`config.mk`:
```
export PLATFORM = ihp-sg13g2
export DESIGN_NAME = autosym_projector
export DESIGN_NICKNAME = d
export VERILOG_FILES = /design/src/rtl/autosym_projector.sv
export SDC_FILE = /design/constraint.sdc
export NUM_CORES = 1
export LEC_CHECK = 0
export ABC_AREA = 1
export ABC_CLOCK_PERIOD_IN_PS = 1700
export BUFFER_PORTS_ARGS = -buffer_cell sg13g2_buf_4
export CORE_MARGIN = 22
export CORE_UTILIZATION = 40
export DETAILED_ROUTE_END_ITERATION = 10
export PLACE_DENSITY = 0.69
export SLEW_MARGIN = 20
export SYNTH_ARGS = -nofsm -noshare
export SYNTH_HDL_FRONTEND = slang
export SYNTH_SLANG_ARGS = --single-unit
```
`constraint.sdc`:
```
create_clock -name clk -period 1.7 [get_ports clk]
set_clock_uncertainty 0.05 [all_clocks]
set_input_delay 0.34 -clock clk [delete_from_list [all_inputs] [get_ports clk]]
set_output_delay 0.34 -clock clk [all_outputs]
set_load 0.005 [all_outputs]
```
`src/rtl/autosym_projector.sv`:
```
// rtl/autosym_projector.sv - sequential GF(2) affine projector y = A*x ^ c, one row of A per clock
module autosym_projector #(
    parameter int N_IN  = 23,
    parameter int K_OUT = 13,
    parameter int RW    = $clog2(K_OUT)
) (
    input  logic             clk,
    input  logic             rst_n,
    input  logic             cfg_we,
    input  logic [RW-1:0]    cfg_row,
    input  logic [N_IN-1:0]  cfg_mask,
    input  logic             cfg_cbit,
    output logic             cfg_err,
    input  logic             in_valid,
    output logic             in_ready,
    input  logic [N_IN-1:0]  in_x,
    output logic             out_valid,
    input  logic             out_ready,
    output logic [K_OUT-1:0] out_y,
    output logic             busy
);

    typedef enum logic [1:0] {IDLE, COMP, DONE} state_t;

    localparam logic [RW:0]   ROW_LIMIT = (RW+1)'(K_OUT);
    localparam logic [RW-1:0] LAST_ROW  = RW'(K_OUT - 1);

    state_t            state;
    logic [N_IN-1:0]   rows [K_OUT];
    logic [K_OUT-1:0]  cbits;
    logic [K_OUT-1:0]  y_acc;
    logic [K_OUT-1:0]  acc_nxt;
    logic [N_IN-1:0]   x_r;
    logic [RW-1:0]     r;
    logic              cfg_ok;

    // Writes are legal only while no operation is reading the rows.
    assign cfg_ok = (state == IDLE) && ({1'b0, cfg_row} < ROW_LIMIT);

    always_comb begin
        acc_nxt    = y_acc;
        acc_nxt[r] = (^(rows[r] & x_r)) ^ cbits[r];
    end

    always_ff @(posedge clk or negedge rst_n) begin
        if (!rst_n) begin
            for (int i = 0; i < K_OUT; i++) begin
                rows[i] <= '0;
            end
            cbits     <= '0;
            state     <= IDLE;
            x_r       <= '0;
            r         <= '0;
            y_acc     <= '0;
            out_y     <= '0;
            out_valid <= 1'b0;
            in_ready  <= 1'b1;
            busy      <= 1'b0;
            cfg_err   <= 1'b0;
        end else begin
            cfg_err <= cfg_we && !cfg_ok;
            if (cfg_we && cfg_ok) begin
                rows[cfg_row]  <= cfg_mask;
                cbits[cfg_row] <= cfg_cbit;
            end

            case (state)
                IDLE: begin
                    if (in_valid) begin
                        x_r      <= in_x;
                        r        <= '0;
                        y_acc    <= '0;
                        state    <= COMP;
                        in_ready <= 1'b0;
                        busy     <= 1'b1;
                    end
                end
                COMP: begin
                    y_acc <= acc_nxt;
                    if (r == LAST_ROW) begin
                        out_y     <= acc_nxt;
                        out_valid <= 1'b1;
                        state     <= DONE;
                    end else begin
                        r <= r + 1'b1;
                    end
                end
                DONE: begin
                    if (out_ready) begin
                        out_valid <= 1'b0;
                        in_ready  <= 1'b1;
                        busy      <= 1'b0;
                        state     <= IDLE;
                    end
                end
                default: begin
                    state     <= IDLE;
                    in_ready  <= 1'b1;
                    busy      <= 1'b0;
                    out_valid <= 1'b0;
                end
            endcase
        end
    end

endmodule

```
==> impl_results.md, run 1 <==
* Status: finished, violations left
* Failing checks: setup timing
* Initial Util at between 40% and 50%
* CTS Buffer Depth at 3
* DIE AREA at ~110000 sq um
* MaxCap Viol Count at 0
* Hpwl dp at 56.3 mm
* Initial antenna violation count at 0
* Final Setup Violations at 24
* Cell count after placement at about 2500
* Port Buf Inserts at a little over 70
* YS warnings at 1
* Max-slew violations at 0
* Routed Antenna Nets at 0
* # DRC at 0
* Part of the power in registers at about half
* Global-route wire length before repair at between 100 and 150 mm
* RSZ-0062 raised after global routing: true
* Tapcell Cnt at 0
* Placed instance area at approximately 37000 sq um
* Die span in x at around 330 microns
* Fill cells at between 4000 and 5000
* Internal power at approximately 28 mW
* Grt ovf at 0
* Net Sw Power at around 11 mW
* Share of cells above drive strength 1 at 18.1%
* Clk Tree Root Cell: buf_16
* Sequential Area at approximately 18000 sq um
* Worst reg2reg endpoint: y_acc[3]$_DFFE_PN0P_
* Combinational power share at 32.3%
* Most frequent cells in the layout: nor2_1 (440), nand2_1 (397), dfrbpq_1 (368)
* Die height at ~330 microns
* Part of the power in the clock network at 19.5%
* Pleak at 2840 nW
* WP data arrival at ~2.3 ns
* Hold Path Class: input port to flop
* Layout Utilization at 49.8%
* Max Fanout on Critical Path at 8
* FF-to-FF path depth at 22
* Clock Sink Count at between 300 and 400
* CP Launch Type: flop
* Largest net degree at the start of global routing at 9
* Area leader, netlist: dfrbpq_1
* Hold path startpoint: cfg_we
* Maximum clock rate at about 460 MHz
* Clk slew on worst S/H paths at 0.03 ns
* IO Count at 73
* Metal2 WL at ~39 mm
* Worst Hold Path EP: cfg_err$_DFF_PN0_
* Final Hold Viols at 0
* Power Dens Cells at 956 nW/um^2
* Final min period at 2.16 ns
* Worst r2r src: r[1]$_DFFE_PN0P_
* Rel. slew slack at between 90% and 100%
* Vias in the first global route at roughly 16000
* Final setup margin at -0.461 ns
* CP startpoint: r[1]$_DFFE_PN0P_
* # diodes at 0
* Top_reg_cell synth: dfrbpq_1
* Post-Syn Area at 32800 sq um
* Drt first pass iters at 5
* Area of the multi-input gates at 12900 sq um
* Gr usage total at between 8 and 9%
* Placer congestion estimate at 0.473
* R2R Setup Slk at -0.46 ns
* CTS buffer count at 56
* DR iter-0 viols at between 800 and 900
* Max H-tree Level at 3
* Final instance area at slightly above 40000 sq um
* Vias per cell at 6.23
* Pins over their fanout limit at 0
* Commonest non-fill, non-tap cell in the layout: nor2_1
* Final wirelength at approximately 74 mm
* Clock latency at the later pin of the worst-skew pair at 0.27 ns
* Switch share at between 20% and 30%
* CTS tree: built
* Area contributors post-synth: dfrbpq_1 (55%), nor2_1 (11%), nand2_1 (10%)
* Tot Pwr at 38.6 mW
* Kind of critical path: flop to flop
* Worst-margin pin slew at ~0.25 ns
* Max rail drop VDD at 10.9 mV
* WL/cell at 28.5 microns
* Worst hold stages at 2
* Synth-to-Final Area Change at 23.1%
* Final nets at 2635
* Metal3 wire len at 32.0 mm
* Via count at approximately 16000
* Share of the synthesized area in the top cell type at between 50% and 60%
* Metal4 wire length at between 2 and 3 mm
* Site Rows at 75
* CP required at roughly 1.8 ns
* Post-Syn Instances at roughly 2200
* CORE AREA at ~81000 sq um
* #FFs+latches synth at 370
* Syn Nets at 2238
* Crit end category: flop
* Seq/Total Area, Yosys at 55.3%
* Fin cells at 2579
* Mapped Avg Cell Area at roughly 15 sq um
* Synth unique cells at 27
* Final period util at 127%
worst max-delay path: stages, from the launching register on:
cell,delay (ns)
dfrbpq_2,0.20
nor2_2,0.07
buf_8,0.09
buf_8,0.08
buf_1,0.08
nand2_1,0.05
nand2_1,0.07
nor2_2,0.10
nor2_2,0.06
nor2_2,0.15
nand2_2,0.09
nand2_2,0.05
xnor2_1,0.11
nand2_1,0.09
nand2_2,0.05
nand2_2,0.05
nand2_2,0.06
xnor2_1,0.10
nand2_2,0.11
buf_8,0.11
nand3_1,0.06
nand3_1,0.09
nand2_1,0.06
registers in the layout, indices dropped and copies added (netlist names):
name,cells
rows,299
x_r,23
cbits,13
out_y,13
y_acc,12
r,4
state,2
busy,1
cfg_err,1
in_ready,1
out_valid,1
metrics by stage:
| stage | hold WS, ns | setup TNS (ns) | setup slack (ns) |
|---|---|---|---|
| 2_1_floorplan | 0.220 | -2.11 | -0.110 |
| 3_3_place_gp | 0.230 | -19.65 | -0.508 |
| 3_5_place_dp | 0.237 | -31.30 | -0.706 |
| 4_1_cts | 0.143 | -9.26 | -0.418 |
| 5_1_grt | 0.143 | -13.59 | -0.600 |
| 6_report | 0.179 | -10.16 | -0.461 |
cells in the mapped netlist, types with 2 or more instances:
cell / count
nor2_1: 479
nand2_1: 451
dfrbpq_1: 370
a21oi_1: 316
buf_1: 115
nand3_1: 110
inv_1: 102
o21ai_1: 87
a22oi_1: 27
buf_2: 16
nand2_2: 16
buf_4: 14
buf_8: 14
nor2b_1: 13
or2_1: 12
xnor2_1: 9
nor2_2: 8
mux2_1: 6
inv_2: 4
inv_4: 3
nand2b_1: 3
xor2_1: 2
power by group through the flow:
stage                     clock network [mW]  registers, mW  logic, mW
after floorplan                            0           18.2       7.23
after global placement                     0           18.5       10.9
after detailed placement                   0           18.6       11.2
after CTS                               7.55           18.5       11.9
after global routing                    7.83           18.8       13.8
final                                   7.53           18.6       12.5
cell families after synthesis:
logic type	share of synthesized area, %
and+or+nand+nor	25.3
AOI/OAI and AO/OA	12.0
DFF	55.3
buffers and inverters	6.55
xor gates and xnor gates	0.487
muxes	0.332
cell type report:
| cell class | count | share of cell area, % |
|---|---|---|
| clock buffers | 58 | 6.52 |
| inverters | 110 | 1.59 |
| multi-input cells | 1543 | 32.0 |
| flip-flops and latches | 370 | 44.9 |
| repair buffers | 498 | 15.0 |
worst max path at each step:
stage / to / slack (ns) / cells after the start
CTS: out_y[10]$_DFFE_PN0P_ / -0.42 / 22
global placement: y_acc[6]$_DFFE_PN0P_ / -0.51 / 23
finish: y_acc[3]$_DFFE_PN0P_ / -0.46 / 22
global route: y_acc[3]$_DFFE_PN0P_ / -0.60 / 23
floorplan: y_acc[7]$_DFFE_PN0P_ / -0.11 / 21
detailed placement: out_y[10]$_DFFE_PN0P_ / -0.71 / 24
metal layers:
layer	track usage, %	part of all wire, %
Metal4	0.0827	3.8
Metal2	22.0	53
Metal5	0	0.12
Metal3	13.7	44
repair_timing:
item | in CTS | in global routing
hold endpoints to repair | 0 | 0
pin swaps | 34 | 49
resized for setup | 55 | 81
hold buffers | 0 | 0
endpoints found under the setup margin | 259 | 132
setup buffers | 13 | 4
(Power assumes the default switching activity.)
==> run 2: changes to the inputs <==
--- a/config.mk
+++ b/config.mk
@@ -9,9 +9,9 @@
 export ABC_CLOCK_PERIOD_IN_PS = 1700
 export BUFFER_PORTS_ARGS = -buffer_cell sg13g2_buf_4
 export CORE_MARGIN = 22
-export CORE_UTILIZATION = 40
+export CORE_UTILIZATION = 42
 export DETAILED_ROUTE_END_ITERATION = 10
-export PLACE_DENSITY = 0.69
+export PLACE_DENSITY = 0.71
 export SLEW_MARGIN = 20
 export SYNTH_ARGS = -nofsm -noshare
 export SYNTH_HDL_FRONTEND = slang
==> constraint.sdc (replaced) <==
create_clock -name clk -period 1.7 [get_ports clk]
set_clock_uncertainty 0.05 [all_clocks]
set_input_delay 0.34 -clock clk [delete_from_list [all_inputs] [get_ports clk]]
set_output_delay 0.34 -clock clk [all_outputs]
set_load 0.01 [all_outputs]
==> run 2 against run 1 <==
  * The flow still finishes with violations (setup timing)
  * Sequential power hardly changed
  * Final area is 0.34% higher
  * Maximum frequency is 2.2% lower
  * Hold slack better by 0.00081 ns
  * Cell count increased by 0.66%
  * Worst setup slack worse by 0.048 ns
  * Clock power is 0.7% higher
  * Sequential cell count did not move
  * First-iteration DRC count rose by 20%
  * Combinational power is essentially flat
  * Critical path type unchanged
==> impl_results.md, run 2 (synthesis results as in run 1) <==
* Failing checks: setup timing
* MaxCap Viol Count at 0 (unchanged)
* Metal3 Track Usage GR at 14.3% (+0.56 points)
* Net Sw Power at 11.0 mW (+3.0%)
* DR iter-0 viols at 1010 (+20%)
* Gr usage total at 9.28% (+0.55 points)
* Grt ovf at 0 (unchanged)
* Final period util at 130% (+2.8 points)
* Metal2 usage at 23.5% (+1.6 points)
* Final nets at 2652 (+0.65%)
* Share of cells above drive strength 1 at 17.8% (-0.27 points)
* Most frequent cells in the layout: nor2_1 (452), nand2_1 (392), dfrbpq_1 (368)
* GRT Metal4 Usage at 0.293% (+0.21 points)
* IO Count at 73 (unchanged)
* Combinational power share at 32.9% (+0.6 points)
* Vias in the first global route at 16300 (+0.89%)
* Clk slew on worst S/H paths at 0.02 ns (about the same)
* Max Fanout on Critical Path at 7 (-1)
* Site Rows at 73 (-2.7%)
* Pins over their fanout limit at 0 (unchanged)
* Drt first pass iters at 5 (unchanged)
* Commonest non-fill, non-tap cell in the layout: nor2_1
* Post-cts hold buffer count at 0 (unchanged)
* RSZ-0062 raised after global routing: true
* Max-slew violations at 0 (unchanged)
* Global-route wire length before repair at 114 mm (+1.7%)
* DIE AREA at 105000 sq um (-4.1%)
* Initial antenna violation count at 0 (unchanged)
* Final wirelength at 75.1 mm (+2.1%)
* CTS Buffer Depth at 3 (unchanged)
* Tapcell Cnt at 0 (unchanged)
* Part of the power in the clock network at 19.4% (about the same)
* Final min period at 2.21 ns (+0.0478 ns)
* Clock latency at the later pin of the worst-skew pair at 0.28 ns (about the same)
* Top flop regs: rows x299, x_r x23
* Pleak at 2600 nW (-8.5%)
* Setup TNS Final at -11.60 ns (-1.44 ns)
* CTS buffer count at 56 (unchanged)
* Worst hold stages at 3 (+1)
* Initial Util at 42.6% (+2.1 points)
* Die span in x at 323 microns (-2.1%)
* Hold Path Class: input port to flop
* Worst-margin pin slew at 0.273 ns (+0.0245 ns)
* WP data arrival at 2.32 ns (+0.05 ns)
* CORE AREA at 77100 sq um (-5.0%)
* Largest net degree at the start of global routing at 9 (unchanged)
* Vias per cell at 6.31 (+1.3%)
* Placer congestion estimate at 0.461 (-2.5%)
* WL/cell at 28.9 microns (+1.4%)
* Via count at 16400 (+2.0%)
* Synth-to-Final Area Change at 23.5%
* Tot Pwr at 39.0 mW (+1.1%)
* Final Hold Viols at 0 (unchanged)
* Switch share at 28.2% (+0.50 points)
* CP Launch Type: flop
* Max H-tree Level at 3 (unchanged)
* Max rail drop VDD at 27.2 mV (+150%)
* Most flops, register: rows
* Hpwl dp at 56.8 mm (+0.91%)
* Final Setup Violations at 24 (unchanged)
* Part of the power in registers at 47.7% (-0.4 points)
* Clock Sink Count at 370 (unchanged)
* Clk Tree Root Cell: buf_16
* Rel. slew slack at 89.1% (-0.98 points)
* Power Dens Cells at 963 nW/um^2 (+0.78%)
* Max FFs per register at 299 (unchanged)
* Status: finished, violations left
* Internal power at 28.0 mW (+0.41%)
* FF-to-FF path depth at 25 (+14%)
* CTS tree: built
* Kind of critical path: flop to flop
* Maximum clock rate at 453 MHz (-2.2%)
* CP required at 1.81 ns (about the same)
* Global routing's busiest layer: Metal2
* Routed Antenna Nets at 0 (unchanged)
* Crit end category: flop
* Die height at 323 microns (-2.1%)
* # diodes at 0 (unchanged)
* Port Buf Inserts at 72 (unchanged)
* # DRC at 0 (unchanged)
* Final setup margin at -0.509 ns (-0.0478 ns)
[run 2: cell count changes in the layout (fill, tap and decap cells not counted), moves of 3 or more]
cell / before / now
nand2_1: 397 / 392
nor2_2: 47 / 35
nor2_1: 440 / 452
buf_4: 117 / 112
nand2_2: 70 / 75
buf_2: 71 / 74
buf_1: 229 / 246
[run 2: cell type report]
| cell class | count | area [sq um] |
|---|---|---|
| fill | 4216 | 36600 |
| inverter | 110 | 648 |
| timing repair buffer | 515 | 6190 |
| clock buffer | 58 | 2630 |
| multi-input combinational | 1543 | 12900 |
| sequential | 370 | 18100 |
[run 2: layer usage]
| layer | up-vias | wire length (microns) |
|---|---|---|
| Metal1 | 8138 | - |
| Metal2 | 7757 | 39400 |
| Metal3 | 482 | 32100 |
| Metal4 | 8 | 3600 |
| Metal5 | - | 12 |
[run 2: worst max-delay path, cell delays in order (launching register included)]
cell      delay, ns
dfrbpq_2       0.20
buf_8          0.09
inv_8          0.03
nor2_2         0.10
buf_2          0.11
buf_8          0.08
buf_8          0.07
nand2_1        0.05
nand2_1        0.04
nor2_1         0.05
nor2_1         0.08
nor2_1         0.06
nand2_1        0.04
nand2_1        0.08
nand2_1        0.06
nand2_2        0.07
nand2_1        0.06
nand2_2        0.06
nand2_1        0.05
nand2_2        0.07
xnor2_1        0.15
nand2_2        0.12
buf_8          0.11
nand3_1        0.05
nand3_1        0.10
nand2_1        0.05
[run 2: power by group through the flow]
stage               sequential (mW)  clock [mW]  combinational, mW
floorplan                      18.2           0               7.23
global placement               18.5           0               11.1
detailed placement             18.6           0               11.3
CTS                            18.6        7.56               12.1
global route                   18.9        7.85               14.1
finish                         18.6        7.58               12.8
[run 2: through the flow]
stage               setup WS [ns]  util (%)  hold slack [ns]  std cells  cell area (sq um)
global placement           -0.504      48.1            0.230       2520              37100
finish                     -0.509      52.5            0.180       2596              40500
detailed placement         -0.571      48.1            0.238       2520              37100
floorplan                  -0.110         -            0.220       2182              32900
CTS                        -0.468      52.1            0.146       2589              40200
global route               -0.650      52.5            0.147       2596              40500
[run 2: final timing paths]
kind / startpoint / to / slack, ns
setup / recovery: r[0]$_DFFE_PN0P_ / y_acc[0]$_DFFE_PN0P_ / -0.51
hold / removal: cfg_mask[8] / rows[8]$_DFFE_PN0P_ / 0.18
setup reg to reg: r[0]$_DFFE_PN0P_ / y_acc[0]$_DFFE_PN0P_ / -0.51
hold reg to reg: y_acc[7]$_DFFE_PN0P_ / y_acc[7]$_DFFE_PN0P_ / 0.25
max in group asynchronous: rst_n / rows[170]$_DFFE_PN0P_ / 0.77
min in group asynchronous: rst_n / rows[70]$_DFFE_PN0P_ / 0.27
[run 2: what timing repair did]
item                       in CTS  in global routing
setup endpoints to repair      44                191
setup buffers                  11                  7
pin swaps                      37                 39
resized for setup              76                 52
==> run 3: changes to the inputs <==
==> constraint.sdc (replaced) <==
create_clock -name clk -period 1.7 [get_ports clk]
set_clock_uncertainty 0.05 [all_clocks]
set_input_delay 0.17 -clock clk [delete_from_list [all_inputs] [get_ports clk]]
set_output_delay 0.17 -clock clk [all_outputs]
set_load 0.01 [all_outputs]
==> run 3 against run 2 <==
  * Register-to-register slack got worse by 0.02 ns
  * Power decreased by 1.2%
  * Highest routed layer unchanged
  * The run still ends with setup timing unresolved
  * Non-clock buffer count decreased by 11
  * Via count increased by 0.21%
==> impl_results.md, run 3 (synthesis results as in run 1) <==
* Tot Pwr at 38.5 mW (-1.2%)
* Most flops, register: rows
* Most frequent cells in the layout: nor2_1 (431), nand2_1 (400), dfrbpq_1 (368)
* Kind of critical path: flop to flop
* WL/cell at 29.0 microns (+0.21%)
* Initial Util at 42.6% (unchanged)
* Final nets at 2641 (-0.41%)
* Metal4 wire length at 4.01 mm (+11%)
* Drt first pass iters at 5 (unchanged)
* Final period util at 131% (+1.2 points)
* Combinational power share at 32.3% (-0.6 points)
* Internal power at 27.6 mW (-1.2%)
* Die height at 323 microns (unchanged)
* Setup TNS Final at -12.18 ns (-0.580 ns)
* FF-to-FF path depth at 23 (-8.0%)
* CP Launch Type: flop
* MaxCap Viol Count at 0 (unchanged)
* R2R Setup Slk at -0.53 ns (-0.02 ns)
* Commonest non-fill, non-tap cell in the layout: nor2_1
* Status: finished, violations left
* Maximum clock rate at 449 MHz (-0.90%)
* Largest net degree at the start of global routing at 9 (unchanged)
* Gr usage total at 9.21% (-0.071 points)
* Max Fanout on Critical Path at 7 (unchanged)
* Hold WS at 0.0421 ns (-0.138 ns)
* Top flop regs: rows x299, x_r x23
* CORE AREA at 77100 sq um (unchanged)
* Vias per cell at 6.35 (+0.63%)
* Part of the power in the clock network at 19.4% (about the same)
* Global-route wire length before repair at 113 mm (-0.85%)
* Clock Sink Count at 370 (unchanged)
* IO Count at 73 (unchanged)
* CTS tree: built
* # DRC at 0 (unchanged)
* Metal3 wire len at 32.0 mm (-0.39%)
* Dpl ws at -0.656 ns (-0.0848 ns)
* Vias in the first global route at 16300 (-0.29%)
* DR iter-0 viols at 842 (-17%)
* WP data arrival at 2.33 ns (about the same)
* Worst r2r src: r[1]$_DFFE_PN0P_
* CTS buffer count at 56 (unchanged)
* CTS Buffer Depth at 3 (unchanged)
* Final setup margin at -0.529 ns (-0.0201 ns)
* Grt ovf at 0 (unchanged)
* Pins over their fanout limit at 0 (unchanged)
* # diodes at 0 (unchanged)
* Final min period at 2.23 ns (+0.0201 ns)
* Share of cells above drive strength 1 at 18.0% (+0.15 points)
* Failing checks: setup timing
* Clk slew on worst S/H paths at 0.03 ns (about the same)
* Site Rows at 73 (unchanged)
* Hpwl dp at 56.5 mm (-0.62%)
* Net Sw Power at 10.9 mW (-1.2%)
* Synth-to-Final Area Change at 22.8%
* Final Setup Violations at 24 (unchanged)
* DIE AREA at 105000 sq um (unchanged)
* Worst hold stages at 3 (unchanged)
* Initial antenna violation count at 1 (+1)
* Pleak at 2600 nW (+0.11%)
* Worst reg2reg endpoint: y_acc[2]$_DFFE_PN0P_
* Part of the power in registers at 48.3% (+0.6 points)
* Clock latency at the later pin of the worst-skew pair at 0.27 ns (about the same)
* Placer congestion estimate at 0.462 (+0.22%)
* Fill cells at 4259 (+1.0%)
* Power Dens Cells at 956 nW/um^2 (-0.69%)
* Final wirelength at 75.0 mm (-0.22%)
* Die span in x at 323 microns (unchanged)
* CP required at 1.80 ns (about the same)
* Tapcell Cnt at 0 (unchanged)
* Clk Tree Root Cell: buf_16
* Worst setup endpoint: y_acc[2]$_DFFE_PN0P_
* RSZ-0062 raised after global routing: true
* Max FFs per register at 299 (unchanged)
* Crit end category: flop
* Max H-tree Level at 3 (unchanged)
* Max rail drop VDD at 34.0 mV (+25%)
* Hold Path Class: input port to flop
* Worst-margin pin slew at 0.279 ns (+0.00651 ns)
* Via count at 16400 (+0.21%)
* Max-slew violations at 0 (unchanged)
* Routed Antenna Nets at 0 (unchanged)
* Final Hold Viols at 0 (unchanged)
* Switch share at 28.2% (about the same)
* Metal2 WL at 38.9 mm (-1.4%)
* Layout Utilization at 52.3% (-0.29 points)
* CP startpoint: r[1]$_DFFE_PN0P_
* Port Buf Inserts at 72 (unchanged)
* Rel. slew slack at 88.9% (-0.26 points)
run 3: changes by cell type in the layout (fill, tap and decap cells not counted), sizes merged:
| cell | delta |
|---|---|
| dlygate4sd3 | +14 |
| buf | -25 |
run 3: per-layer routing:
layer   global-route usage, %  share of wire (%)
Metal5                      0               0.13
Metal4                  0.317                5.4
Metal3                   14.3                 43
Metal2                   23.2                 52
run 3: critical path: stages (launching register included):
cell and delay (ns):
dfrbpq_2 0.24, buf_1 0.10, nor2_2 0.05, buf_2 0.08
buf_8 0.09, buf_16 0.08, nand2_1 0.03, o21ai_1 0.05
nor2_1 0.07, nor2_1 0.06, nor2_2 0.09, nand2_1 0.08
nand2_1 0.05, buf_4 0.11, nand3_1 0.10, nand2_2 0.07
nand2_1 0.07, nand2_2 0.05, xnor2_1 0.17, nand2_2 0.12
buf_8 0.10, nand3_1 0.05, nand3_1 0.08, nand2_1 0.06
run 3: worst min path at each step:
stage	from	to	slack [ns]
after floorplan	cfg_we	cfg_err$_DFF_PN0_	0.21
after global placement	y_acc[2]$_DFFE_PN0P_	y_acc[2]$_DFFE_PN0P_	0.23
after detailed placement	y_acc[11]$_DFFE_PN0P_	y_acc[11]$_DFFE_PN0P_	0.24
after CTS	in_x[13]	x_r[13]$_DFFE_PN0P_	0.002
after global routing	in_x[11]	x_r[11]$_DFFE_PN0P_	0.004
final	in_x[1]	x_r[1]$_DFFE_PN0P_	0.04
run 3: cell type report:
class,count,area [sq um],area share (%)
Multi-Input combinational cell,1543,13000,32.2
Inverter,110,646,1.60
Sequential cell,370,18100,45.0
Timing Repair Buffer,504,5920,14.7
Clock buffer,58,2630,6.53
run 3: power groups by stage:
stage | registers (mW) | clock network (mW) | logic, mW
2_1_floorplan | 18.2 | 0 | 7.23
3_3_place_gp | 18.5 | 0 | 10.7
3_5_place_dp | 18.6 | 0 | 11.0
4_1_cts | 18.6 | 7.51 | 11.4
5_1_grt | 18.8 | 7.80 | 13.6
6_report | 18.6 | 7.49 | 12.4
run 3: stage by stage:
step	std cells	cell area (sq um)
global route	2585	40300
floorplan	2182	32900
finish	2585	40300
detailed placement	2499	36600
CTS	2575	39600
global placement	2499	36600
run 3: what timing repair did:
item                                   in CTS  in global routing
setup buffers                               6                  8
setup endpoints to repair                  43                174
endpoints found under the hold margin      12                  2
pin swaps                                   7                 35
hold buffers                               12                  2
gates resized for setup                    35                114
